===== config.mk =====
export PLATFORM = asap7
export DESIGN_NAME = slot_payout_engine
export DESIGN_NICKNAME = d
export VERILOG_FILES = /design/src/rtl/slot_payout_engine.sv
export SDC_FILE = /design/constraint.sdc
export NUM_CORES = 1
export LEC_CHECK = 0
export BUFFER_PORTS_ARGS = -buffer_cell BUFx2_ASAP7_75t_R
export CELL_PAD_IN_SITES_DETAIL_PLACEMENT = 1
export CELL_PAD_IN_SITES_GLOBAL_PLACEMENT = 2
export CORE_UTILIZATION = 28
export CORNER = BC
export CTS_CLUSTER_SIZE = 16
export DETAILED_ROUTE_END_ITERATION = 8
export MAX_ROUTING_LAYER = M5
export PLACE_DENSITY = 0.67
export SLEW_MARGIN = 5
export SYNTH_ARGS = -nofsm -noshare
export SYNTH_HDL_FRONTEND = slang
export SYNTH_SLANG_ARGS = --single-unit

===== constraint.sdc =====
# times in ps, capacitances in fF
create_clock -name clk -period 599 [get_ports clk]
set_input_delay 29.95 -clock clk [delete_from_list [all_inputs] [get_ports clk]]
set_output_delay 29.95 -clock clk [all_outputs]
set_load 2 [all_outputs]

===== src/rtl/slot_payout_engine.sv =====
// Slot machine spin controller: takes the bet on a button press, waits for the
// reels to settle after release, latches and classifies the symbols, then
// credits the payout. Also keeps the balance and spin/win statistics.
module slot_payout_engine #(
  parameter int CREDIT_W      = 16,
  parameter int START_CREDITS = 1000,
  parameter int BET           = 10,
  parameter int PAY_PAIR      = 50,
  parameter int PAY_TRIPLE    = 500,
  parameter int PAY_JACKPOT   = 5000,
  parameter int SETTLE_CYCLES = 50
) (
  input  logic                clk,
  input  logic                reset,
  input  logic                button_press,
  input  logic [2:0]          rng1,
  input  logic [2:0]          rng2,
  input  logic [2:0]          rng3,
  output logic [CREDIT_W-1:0] credits,
  output logic [2:0]          reel1,
  output logic [2:0]          reel2,
  output logic [2:0]          reel3,
  output logic [1:0]          win_code,
  output logic [CREDIT_W-1:0] payout,
  output logic                spin_active,
  output logic                result_valid,
  output logic                insufficient,
  output logic [15:0]         spin_count,
  output logic [15:0]         win_count
);

  localparam int CNT_W = (SETTLE_CYCLES > 1) ? $clog2(SETTLE_CYCLES) : 1;
  localparam logic [CREDIT_W-1:0] L_START   = CREDIT_W'(START_CREDITS);
  localparam logic [CREDIT_W-1:0] L_BET     = CREDIT_W'(BET);
  localparam logic [CREDIT_W-1:0] L_PAIR    = CREDIT_W'(PAY_PAIR);
  localparam logic [CREDIT_W-1:0] L_TRIPLE  = CREDIT_W'(PAY_TRIPLE);
  localparam logic [CREDIT_W-1:0] L_JACKPOT = CREDIT_W'(PAY_JACKPOT);
  localparam logic [CNT_W-1:0]    L_SETTLE  = CNT_W'(SETTLE_CYCLES - 1);

  typedef enum logic [1:0] {S_IDLE, S_SPIN, S_SETTLE, S_EVAL} state_t;

  state_t              r_state;
  logic                r_btn_q;
  logic [CNT_W-1:0]    r_settle_cnt;
  logic [CREDIT_W-1:0] r_credits;
  logic [2:0]          r_reel1, r_reel2, r_reel3;
  logic [1:0]          r_win_code;
  logic [CREDIT_W-1:0] r_payout;
  logic                r_spin_active;
  logic                r_result_valid;
  logic                r_insufficient;
  logic [15:0]         r_spin_count;
  logic [15:0]         r_win_count;

  logic                w_press_edge;
  logic [1:0]          w_win_code;
  logic [CREDIT_W-1:0] w_payout;
  logic [CREDIT_W:0]   w_sum;
  logic [CREDIT_W-1:0] w_credits_won;

  assign w_press_edge  = button_press & ~r_btn_q;
  assign w_sum         = {1'b0, r_credits} + {1'b0, r_payout};
  assign w_credits_won = w_sum[CREDIT_W] ? {CREDIT_W{1'b1}} : w_sum[CREDIT_W-1:0];

  // Classify the live reel symbols; only captured when the reels are latched.
  always_comb begin
    w_win_code = 2'd0;
    w_payout   = '0;
    if (rng1 == rng2 && rng2 == rng3) begin
      if (rng1 == 3'b111) begin
        w_win_code = 2'd3;
        w_payout   = L_JACKPOT;
      end else begin
        w_win_code = 2'd2;
        w_payout   = L_TRIPLE;
      end
    end else if (rng1 == rng2 || rng2 == rng3 || rng1 == rng3) begin
      w_win_code = 2'd1;
      w_payout   = L_PAIR;
    end
  end

  // Spin FSM with registered outputs, balance and statistics.
  always_ff @(posedge clk or posedge reset) begin
    if (reset) begin
      r_state        <= S_IDLE;
      r_btn_q        <= 1'b0;
      r_settle_cnt   <= '0;
      r_credits      <= L_START;
      r_reel1        <= 3'd0;
      r_reel2        <= 3'd0;
      r_reel3        <= 3'd0;
      r_win_code     <= 2'd0;
      r_payout       <= '0;
      r_spin_active  <= 1'b0;
      r_result_valid <= 1'b0;
      r_insufficient <= 1'b0;
      r_spin_count   <= 16'd0;
      r_win_count    <= 16'd0;
    end else begin
      r_btn_q        <= button_press;
      r_result_valid <= 1'b0;
      r_insufficient <= 1'b0;
      case (r_state)
        S_IDLE: begin
          if (w_press_edge) begin
            if (r_credits >= L_BET) begin
              r_credits     <= r_credits - L_BET;
              r_spin_count  <= r_spin_count + 16'd1;
              r_spin_active <= 1'b1;
              r_state       <= S_SPIN;
            end else begin
              r_insufficient <= 1'b1;
            end
          end
        end
        S_SPIN: begin
          if (!button_press) begin
            r_settle_cnt <= L_SETTLE;
            r_state      <= S_SETTLE;
          end
        end
        S_SETTLE: begin
          if (r_settle_cnt == '0) begin
            r_reel1        <= rng1;
            r_reel2        <= rng2;
            r_reel3        <= rng3;
            r_win_code     <= w_win_code;
            r_payout       <= w_payout;
            r_result_valid <= 1'b1;
            r_state        <= S_EVAL;
          end else begin
            r_settle_cnt <= r_settle_cnt - CNT_W'(1);
          end
        end
        S_EVAL: begin
          r_credits <= w_credits_won;
          if (r_win_code != 2'd0) begin
            r_win_count <= r_win_count + 16'd1;
          end
          r_spin_active <= 1'b0;
          r_state       <= S_IDLE;
        end
        default: r_state <= S_IDLE;
      endcase
    end
  end

  assign credits      = r_credits;
  assign reel1        = r_reel1;
  assign reel2        = r_reel2;
  assign reel3        = r_reel3;
  assign win_code     = r_win_code;
  assign payout       = r_payout;
  assign spin_active  = r_spin_active;
  assign result_valid = r_result_valid;
  assign insufficient = r_insufficient;
  assign spin_count   = r_spin_count;
  assign win_count    = r_win_count;

endmodule


# == Word level (Yosys, flattened, before mapping) ==
# Cells that the tools add are included.
# totals
reg_bits,87
in_bits,12
out_inout_bits,78
elab_cells,74
# op_classes
addsub,5
n_lt_le_gt_ge,1
eq_ne,12
muxes,26
n_bitwise,2
reduce_logical,14
# ops
operator,count
16-bit 2-to-1 mux,4
16-bit by 1-bit adder with 16-bit output (second input constant),2
16-bit one-hot mux with 2 select lines,1
6-bit 2-to-1 mux,3
16-bit by 16-bit adder with 17-bit output,1
16-bit by 4-bit greater-or-equal comparator with 1-bit output (second input constant),1
16-bit by 4-bit subtractor with 16-bit output (second input constant),1
13-bit 2-to-1 mux,1
6-bit one-hot mux with 2 select lines,1
2-bit 2-to-1 mux,5
2-bit inequality test (second input constant),5
3-bit == test,3
1-bit 2-to-1 mux,9
3-bit AND reduction,3
2-bit one-hot mux with 4 select lines,1
6-bit logical NOT,1
2-bit nonzero test,3
6-bit by 1-bit subtractor with 6-bit output (second input constant),1
2-bit == test (second input constant),2
2-bit AND reduction,2
4-bit AND reduction,1
3-bit == test (second input constant),1
2-bit by 1-bit == test with 1-bit output (second input constant),1
2-bit logical NOT,1
other kinds (5),6

# == Longest topological paths before layout ==
# Gate-level depths: netlist (run 1).
# depth
ltp_word,5
mapped_depth,9
ltp_nobuf,9

# == Worst setup path before layout (run 1) ==
# No wires, ideal clock.
# synth_timing
kind,register -> register
start,register r_state[0]
end,"register r_win_count[15], in the netlist win_count[15]"
setup_ps,15.3
arrival_time_ps,266.3
required_time_ps,583.7
slack_ps,317.4
stages_incl_launch_ff,9
n_path_buf,1
period_less_slack_ps,281.6
path_cell_list,DFFASRHQNx1 -> BUFx3 -> OR2x6 -> OR5x1 -> OR5x1 -> OR5x1 -> OR4x1 -> NOR2x1 -> XNOR2x1
# synth_between
elab_chain_cells,2
# synth_rtl
item,line_no,rtl
"start, declared",42,state_t r_state;
"start signal, assigned",86,r_state <= S_IDLE;
"start signal, assigned",111,r_state <= S_SPIN;
"start signal, assigned",120,r_state <= S_SETTLE;
2-bit == test,104,case (r_state)
2-bit AND reduction (no line),-,
"end signal, assigned",139,r_win_count <= r_win_count + 16'd1;
"end, declared",53,logic [15:0] r_win_count;
# Every way passes these cells.
# A chain may end at the register's enable or synchronous reset.

# == Final worst setup path (run 1) ==
# layout_timing
start,register r_state[0]
end,"register r_credits[15], in the netlist credits[15]"
# layout_between
elab_chain_cells,3
elab_cells_between_ends,7
classes_between,eq/ne: 3; mux: 1; reduce/logical: 3
# layout_rtl
item,line_no,rtl
2-bit == test / 2-bit logical NOT (equally long branches),104,
2-bit nonzero test (no line) / 2-bit inequality test (equally long branches),-,
3-bit AND reduction (no line),-,
"end signal, assigned",108,r_credits <= r_credits - L_BET;
"end signal, assigned",137,r_credits <= w_credits_won;
"end, declared",45,logic [CREDIT_W-1:0] r_credits;
# Parallel ways exist; a longest one is shown, timed or not.

==> qor.csv, run 1 <==
metric,value,unit
maxCapViolCount,0,
synth_largest_area_cell,DFFASRHQNx1,
antennaDiodeCount,0,
power,0.915,mW
nets,652,
wirelength,1570,um
core-area,248,um^2
grt_max_degree,58,
postCtsSetupBuffers,0,
fillCellCount,1411,
grt_usage,0.0792,
critPathKind,reg2reg,
numCtsBuffers,9,
cp-end-kind,flop,
drt.antenna.violating_nets,0,
max_slew_margin,0.537,
rows,58,
fin_crit_sh,0.533,
holdWs,2.62,ps
wl_per_cell,2.06,um
cts-root-buf,BUFx4,
top_level_ports,90,
clk_pin_slew,19,ps
multiInputGateArea,35.6,um^2
port_buffers,83,
yosysSeqAreaShare,0.403,
syn_area,70.5,um^2
synth.distinct_cells,41,
final-setup-viol-count,0,
avgSynthCellArea,0.141,um^2
overflow,0,
drtIter0Drc,64,
clockBufferDepth,2,
postSynthCellCount,500,
gp_congestion,0.579,
placement.setup.worst_slack,280,ps
setup_tns,0,ps
holdCritPathClass,in2async,
rsz0062_at_grt,no,
drv_slew,0,
cts.sinks,75,
critPathArrivalTime,354,ps
crit_fanout,18,
cp.required,634,ps
vias_per_cell,6.46,
cts_htree_levels,3,
grt_pass1_vias,4859,
route.detailed.drc,0,
finalHoldViolCount,0,
vdd_drop_max,1.76,mV
synth_top_cell_area_share,0.403,
reg2reg_slack,280,ps
power_density,11100,mW/mm^2
period_needed,319,ps
finClkSkew,3.84,ps
tightest_slew,148,ps
leakage,44.6,nW
fin_util,0.333,
die_h,17.9,um
outcome,"finished, final reports clean",
grt_pass1_wl,2510,um
vias,4910,
start_util,0.284,
max_freq,3130,MHz
start_kind,flop,
synthTopCellsByArea,"DFFASRHQNx1, XNOR2x2, INVx1, BUFx2, OR3x1",
dr.pass1.iters,2,
yosysWarningCount,1,
synthArstFlopShare,1.00,
clkLatencyLatePin,49,ps
fin_ws,280,ps
regArea,28.4,um^2
fp.dieW,17.9,um
ys.flop_type,DFFASRHQNx1,
synth_seq_cells,75,
drive_above_1_share,0.380,
syn_to_final_growth,17.0,%
dp_hpwl,1210,um
cts_tree,done,
design.die.area,319,um^2
## through the flow
| stage | cell area (um^2) | instances |
|---|---|---|
| floorplan | 73.9 | 579 |
| global placement | 80.7 | 741 |
| detailed placement | 80.7 | 741 |
| CTS | 82.5 | 760 |
| global route | 82.5 | 760 |
| finish | 82.5 | 760 |
## report_power, final
part	total [mW]	switching, mW	internal (mW)
registers	0.304	0.0826	0.221
clock network	0.124	0.0729	0.0508
logic	0.488	0.234	0.255
total	0.915	0.389	0.526
## final cells by class
type                            count  area share
Clock buffer                       11      0.0141
Clock inverter                      5     0.00530
Inverter                           80      0.0426
Multi-Input combinational cell    305       0.432
Sequential cell                    75       0.345
Tap cell                          116      0.0410
Tie cell                           81      0.0430
Timing Repair Buffer               87      0.0771
## state kept, by name (all words and copies together) (netlist names)
signal / cells
credits: 16
insufficient: 1
payout: 5
r_btn_q: 1
r_settle_cnt: 6
r_state: 2
reel1: 3
reel2: 3
reel3: 3
result_valid: 1
spin_active: 1
spin_count: 16
win_code: 1
win_count: 16
## kinds of logic (layout without fill, tap and decap cells)
group	after synthesis	count (layout)	synth area share
other	2	81	0.00124
DFF	75	75	0.403
buffers and inverters	118	183	0.0896
and+or+nand+nor	135	135	0.175
AOI/OAI and AO/OA	107	107	0.190
adders and majority gates	8	8	0.0159
xor gates and xnor gates	55	55	0.125
## worst paths after layout
kind                              from             to  cells past startpoint
min in group clk               rng2[2]       reel2[2]                      3
max in group asynchronous        reset     credits[6]                      4
min                              reset  win_count[14]                      3
max                         r_state[0]    credits[15]                      7
min reg2reg                spin_active    spin_active                      1
max reg2reg                 r_state[0]    credits[15]                      7
## layer usage
metal,wire (um),track usage,vias up
M7,0,-,-
M6,0,-,0
M2,666,0.140,2820
M1,-,-,1847
M3,765,0.122,206
M5,33,0.0135,0
M4,100,0.0212,37
## synthesized netlist by cell type (3+ instances only)
master and number:
INVx1 80, DFFASRHQNx1 75, XNOR2x2 46, BUFx2 35
OR3x1 26, AO21x1 22, OR2x2 22, NAND2x1 20
OA21x2 18, AND2x2 17, AND3x1 14, NOR2x1 14
OAI21x1 13, AOI22x1 11, XOR2x2 8, MAJx2 7
OA22x2 7, OR4x1 7, AND4x1 6, AO32x1 6
AOI21x1 6, OR5x1 6, OA211x2 4, AO211x2 3
AO221x1 3, BUFx3 3, OA33x2 3
## worst max-delay path: stages, from the launching register on
cell         delay (ps)
DFFASRHQNx1          63
INVx1                21
OR4x1                39
AO21x1               44
AOI22x1              79
OAI21x1              23
AOI22x1              14
AND3x1               19
## placed cells by master (no fill, tap or decap), types with 3 or more instances in the layout
master,count
XOR2x2,8
AOI22x1,11
INVx4,3
INVx1,79
XNOR2x2,46
AO211x2,3
AO221x1,3
BUFx4,9
OR3x1,26
OR4x1,7
BUFx2,87
AOI21x1,6
TIEHIx1,75
OA22x2,7
OR5x1,6
OA21x2,18
NOR2x1,14
OA33x2,3
MAJx2,7
TIELOx1,6
NAND2x1,20
AND3x1,14
DFFASRHQNx1,75
AO21x1,22
OAI21x1,13
OA211x2,4
AND2x2,17
OR2x2,22
AND4x1,6
AO32x1,6
## repair_timing
| item | in CTS | in global routing |
|---|---|---|
| hold endpoints to repair | 19 | 0 |
| gates resized for setup | 0 | 0 |
| hold buffers | 3 | 0 |
| setup endpoints to repair | 0 | 0 |
Power figures use the tool's default switching activity.
==> run 2: changes to the inputs <==
--- a/config.mk
+++ b/config.mk
@@ -13,7 +13,7 @@
 export CTS_CLUSTER_SIZE = 16
 export DETAILED_ROUTE_END_ITERATION = 8
 export MAX_ROUTING_LAYER = M5
-export PLACE_DENSITY = 0.67
+export PLACE_DENSITY = 0.69
 export SLEW_MARGIN = 5
 export SYNTH_ARGS = -nofsm -noshare
 export SYNTH_HDL_FRONTEND = slang
==> constraint.sdc (replaced) <==
# times in ps, capacitances in fF
create_clock -name clk -period 280 [get_ports clk]
set_input_delay 14 -clock clk [delete_from_list [all_inputs] [get_ports clk]]
set_output_delay 14 -clock clk [all_outputs]
set_load 2 [all_outputs]
==> run 2 against run 1 <==
Against the previous run: design area increased by 5.2%; sequential share of layout area decreased by 1.7 points; routed wire length increased by 5.0%; maximum frequency increased by 19%; count of clock-buffer cells in the layout unchanged; register-to-register slack got worse by 270 ps; cell count increased by 6.2%; sequential power increased by 89%; global-route usage increased by 0.30 points; clock skew decreased by 0.22 ps; largest cell class unchanged.
==> qor.csv, run 2 (synthesis results as in run 1) <==
metric,value,unit,change
critPathSlowestCell,DFFASRHQNx1,,was AOI22x1
design.die.area,319,um^2,unchanged
grt_util_m3,0.128,,was 0.122
rows,58,,unchanged
wirelength,1640,um,was 1570 um
cts.sinks,75,,unchanged
instances_no_fill,807,,was 760
leakage,48.9,nW,was 44.6 nW
critPathKind,reg2reg,,unchanged
place_inst,778,,was 741
postCtsSetupBuffers,0,,unchanged
path_cells,BUFx3 > XOR2x2 > NAND2x1 > OR5x1 > AO21x1 > AND2x2 > AO33x2 > AOI22x1,,was INVx1 > OR4x1 > AO21x1 > AOI22x1 > OAI21x1 > AOI22x1 > AND3x1
switching_share,0.417,,was 0.425
rsz0062_at_grt,no,,unchanged
route.detailed.drc,0,,unchanged
clockBufferDepth,2,,unchanged
finalHoldViolCount,0,,unchanged
start_kind,flop,,unchanged
grt_pass1_vias,5077,,was 4859
period_needed,269,ps,was 319 ps
overflow,0,,unchanged
clk_pin_slew,20,ps,was 19 ps
drv_slew,0,,unchanged
critPathTopFamily,simple AND/OR/NAND/NOR gates,,was compound AO/OA/AOI/OAI gates
fin_crit_sh,0.962,,was 0.533
tightest_slew,125,ps,was 148 ps
sequentialPowerShare,0.280,,was 0.332
critPathBufInv,1,,unchanged
fp.dieW,17.9,um,unchanged
grt-busiest-layer,M2,,unchanged
syn_to_final_growth,23.1,%,was 17.0%
cp.required,314,ps,was 634 ps
cts-root-buf,BUFx4,,unchanged
grt_use_m2,0.141,,was 0.140
drt.antenna.violating_nets,0,,unchanged
dr.pass1.iters,3,,was 2
grt_pass1_wl,2600,um,was 2510 um
max_stage_delay,44,ps,was 79 ps
max_freq,3710,MHz,was 3130 MHz
layout_commonest_cell,BUFx2,,unchanged
setup_tns,0,ps,unchanged
final-setup-viol-count,0,,unchanged
cts_repair_resize_count,0,,unchanged
nets,699,,was 652
critPathArrivalTime,303,ps,was 354 ps
finClkSkew,3.63,ps,was 3.84 ps
drtIter0Drc,78,,was 64
vias,5069,,was 4910
wl_per_cell,2.04,um,was 2.06 um
numCtsBuffers,9,,unchanged
combPwrFrac,0.587,,was 0.533
p_switching,0.856,mW,was 0.389 mW
crit_fanout,14,,was 18
antennaDiodeCount,0,,unchanged
vdd_drop_max,4.33,mV,was 1.76 mV
power_density,23700,mW/mm^2,was 11100 mW/mm^2
worst-path-stages,8,,was 7
max_slew_margin,0.608,,was 0.537
ff2ff_path_depth,8,,was 7
die_h,17.9,um,unchanged
holdWs,4.22,ps,was 2.62 ps
outcome,"finished, final reports clean",,unchanged
cp-end-kind,flop,,unchanged
clkLatencyLatePin,49,ps,about the same
holdCritPathClass,in2async,,unchanged
cts_htree_levels,3,,unchanged
grt_max_degree,35,,was 58
drive_above_1_share,0.423,,was 0.380
start_util,0.284,,unchanged
core-area,248,um^2,unchanged
vias_per_cell,6.28,,was 6.46
gp_congestion,0.581,,was 0.579
port_buffers,83,,unchanged
grt_usage,0.0822,,was 0.0792
cts_tree,done,,unchanged
maxCapViolCount,0,,unchanged
dp_hpwl,1260,um,was 1210 um
layout_common_cells,"BUFx2, INVx1, DFFASRHQNx1, TIEHIx1, XNOR2x2",,unchanged
p_int,1.20,mW,was 0.526 mW
clkPwrFrac,0.133,,was 0.135
power,2.05,mW,was 0.915 mW
top_level_ports,90,,unchanged
grt_use_m4,0.0241,,was 0.0212
run 2: cell types whose count changed in the layout (fill, tap and decap cells not counted):
cell,previous run,this run
BUFx8,1,0
BUFx3,1,37
CKINVDCx5p33,0,1
INVx3,1,3
INVx4,3,1
BUFx2,87,97
BUFx6f,0,1
BUFx12,0,1
INVx5,1,0
run 2: power groups by stage:
stage | logic (mW) | registers, mW | clock network [mW]
6_report | 1.21 | 0.575 | 0.274
5_1_grt | 1.26 | 0.583 | 0.293
4_1_cts | 1.21 | 0.576 | 0.281
3_5_place_dp | 1.21 | 0.586 | 0
3_3_place_gp | 1.20 | 0.584 | 0
2_1_floorplan | 0.987 | 0.557 | 0
run 2: worst register-to-register path, stage by stage (launching register included):
cell and delay [ps]:
DFFASRHQNx1 44, BUFx3 23, XOR2x2 33, NAND2x1 12, OR5x1 35, AO21x1 23
AND2x2 35, AO33x2 40, AOI22x1 11
run 2: repair_timing:
| item | CTS | global route |
|---|---|---|
| endpoints found under the setup margin | 0 | 0 |
| hold buffers | 13 | 0 |
| endpoints found under the hold margin | 40 | 0 |
run 2: stage by stage:
stage,area [um^2],worst slack (ps),util
final,86.8,10.8,0.350
after global routing,86.8,4.32,0.350
after CTS,86.8,11.6,0.350
after detailed placement,84.0,15.4,0.339
after global placement,84.0,19.3,0.339
after floorplan,73.9,3.24,-
run 2: path summary, 6_finish.rpt:
path	start	slack, ps	end
max	payout[9]	11	credits[3]
max reg2reg	payout[9]	11	credits[3]
min in group clk	button_press	4	r_btn_q
min	reset	4	win_count[6]
max in group asynchronous	reset	202	payout[6]
min reg2reg	win_count[15]	40	win_count[15]
run 2: cell type report:
type	instances	area, um^2
fill	1468	161
multi-input combinational	305	35.6
sequential	75	28.4
timing repair buffer	134	10.4
tie	81	3.54
inverter	80	3.51
tap	116	3.38
clock buffer	11	1.22
clock inverter	5	0.627
run 2: layer usage:
metal	vias to the layer above	wire, um
M4	41	112
M6	0	0
M7	-	0
M2	2890	677
M5	0	43
M1	1941	-
M3	197	811
==> run 3: changes to the inputs <==
--- a/config.mk
+++ b/config.mk
@@ -13,7 +13,7 @@
 export CTS_CLUSTER_SIZE = 16
 export DETAILED_ROUTE_END_ITERATION = 8
 export MAX_ROUTING_LAYER = M5
-export PLACE_DENSITY = 0.69
+export PLACE_DENSITY_LB_ADDON = 0.1
 export SLEW_MARGIN = 5
 export SYNTH_ARGS = -nofsm -noshare
 export SYNTH_HDL_FRONTEND = slang
==> run 3 against run 2 <==
Against the previous run: sequential share of layout area fell by 0.099 points; global-route usage increased by 0.34 points; count of clock-buffer cells in the layout rose by 3; maximum frequency is 0.40% lower; critical path type unchanged; largest power group unchanged.
==> qor.csv, run 3 (synthesis results as in run 1) <==
metric,value,unit,change
grt_usage,0.0856,,was 0.0822
period_needed,270,ps,was 269 ps
finClkSkew,3.87,ps,was 3.63 ps
wl_per_cell,2.11,um,was 2.04 um
wirelength_m2,765,um,was 677 um
path_cells,OR2x6 > OR5x1 > OR5x1 > OR5x1 > OR4x1 > NOR2x1 > XNOR2x1,,was BUFx3 > XOR2x2 > NAND2x1 > OR5x1 > AO21x1 > AND2x2 > AO33x2 > AOI22x1
cts_htree_levels,3,,unchanged
grt_pass1_wl,2690,um,was 2600 um
dr.pass1.iters,4,,was 3
max_freq,3700,MHz,was 3710 MHz
cpMostUsedCell,OR5x1,,
holdCritPathClass,in2reg,,was in2async
die_h,17.9,um,unchanged
rsz0062_at_grt,no,,unchanged
rows,58,,unchanged
vias,5099,,was 5069
route.m4.wl,85,um,was 112 um
cts-root-buf,BUFx4,,unchanged
grt_max_degree,32,,was 35
maxCapViolCount,0,,unchanged
cp-end-kind,flop,,unchanged
cts_tree,done,,unchanged
vdd_drop_max,4.76,mV,was 4.33 mV
route.detailed.drc,0,,unchanged
leakage,49.3,nW,was 48.9 nW
placed_cell_area,83.9,um^2,was 84.0 um^2
final-setup-viol-count,0,,unchanged
tightest_slew,90.0,ps,was 125 ps
top_level_ports,90,,unchanged
outcome,"finished, final reports clean",,unchanged
route.m3.wl,817,um,was 811 um
core-area,248,um^2,unchanged
power_density,24100,mW/mm^2,was 23700 mW/mm^2
postCtsSetupBuffers,0,,unchanged
drt.antenna.violating_nets,0,,unchanged
cp.required,314,ps,about the same
place_inst,775,,was 778
layout_common_cells,"BUFx2, INVx1, DFFASRHQNx1, TIEHIx1, XNOR2x2",,unchanged
wirelength,1700,um,was 1640 um
critPathSlowestCell,DFFASRHQNx1,,unchanged
max_stage_delay,57,ps,was 44 ps
syn_to_final_growth,23.5,%,was 23.1%
clockBufferDepth,2,,unchanged
start_util,0.284,,unchanged
critPathArrivalTime,305,ps,was 303 ps
design.die.area,319,um^2,unchanged
fin_crit_sh,0.965,,was 0.962
grt_pass1_vias,5107,,was 5077
drive_above_1_share,0.423,,unchanged
numCtsBuffers,9,,unchanged
fp.dieW,17.9,um,unchanged
drtIter0Drc,57,,was 78
critPathBufInv,0,,was 1
cts_repair_resize_count,0,,unchanged
setup_tns,0,ps,unchanged
drv_slew,0,,unchanged
antennaDiodeCount,0,,unchanged
gp_congestion,0.560,,was 0.581
critPathKind,reg2reg,,unchanged
nets,699,,unchanged
instances_no_fill,807,,unchanged
start_kind,flop,,unchanged
vias_per_cell,6.32,,was 6.28
clk_pin_slew,19,ps,was 20 ps
max_slew_margin,0.719,,was 0.608
design_area,87.0,um^2,was 86.8 um^2
critPathTopFamily,simple AND/OR/NAND/NOR gates,,unchanged
layout_commonest_cell,BUFx2,,unchanged
dp_hpwl,1320,um,was 1260 um
cts.sinks,75,,unchanged
port_buffers,83,,unchanged
overflow,0,,unchanged
finalHoldViolCount,0,,unchanged
crit_fanout,5,,was 14
clkLatencyLatePin,49,ps,about the same
## run 3: changes by cell type in the layout (fill, tap and decap cells not counted)
| cell | delta |
|---|---|
| INVx5 | +1 |
| INVx3 | -2 |
| INVx4 | -1 |
| BUFx12 | +1 |
| BUFx3 | -6 |
| BUFx8 | +2 |
| BUFx2 | +3 |
| CKINVDCx5p33 | -1 |
| BUFx6f | +3 |
## run 3: per-layer routing
metal  GRT usage  up-vias  part of all wire
M1             -     1942                 -
M2         0.159     2920              0.45
M3         0.129      195              0.48
M4        0.0178       42             0.050
M5        0.0151        0             0.021
M6             -        0                 0
M7             -        -                 0
## run 3: worst paths after layout
kind | start | endpoint | slack (ps) | cells after the start
min in group asynchronous | reset | credits[4] | 9 | 5
min reg2reg | spin_active | spin_active | 39 | 1
max reg2reg | r_state[0] | win_count[15] | 10 | 7
max | r_state[0] | win_count[15] | 10 | 7
max in group asynchronous | reset | r_settle_cnt[2] | 205 | 6
min | button_press | r_btn_q | 4 | 4
## run 3: where the power goes
group          switching, mW  leakage, nW  internal, mW
logic                  0.575         39.3         0.608
registers              0.121         8.36         0.472
clock network          0.155         1.62         0.166
total                  0.851         49.3          1.25
## run 3: stage by stage
step | setup slack, ps | hold slack [ps] | power, mW | utilization
3_5_place_dp | 12.9 | 19.6 | 1.79 | 0.338
6_report | 9.68 | 3.77 | 2.10 | 0.351
5_1_grt | 1.64 | 1.65 | 2.18 | 0.351
4_1_cts | 8.30 | 2.18 | 2.12 | 0.351
2_1_floorplan | 3.24 | 4.03 | 1.54 | -
3_3_place_gp | 14.9 | 20.0 | 1.78 | 0.338
## run 3: final cells by class
type | instances | area, um^2
tie | 81 | 3.54
multi-input combinational | 305 | 35.6
fill | 1492 | 161
clock buffer | 14 | 1.81
tap | 116 | 3.38
sequential | 75 | 28.4
inverter | 80 | 3.51
timing repair buffer | 134 | 10.5
clock inverter | 2 | 0.175
## run 3: tightest hold or removal path, cell delays in order
cell   delay, ps
BUFx2         10
BUFx2         12
BUFx2         15
BUFx2         14
## run 3: timing repair
item	4_1_cts	5_1_grt
hold buffers	16	0
endpoints found under the hold margin	27	0
endpoints found under the setup margin	0	0
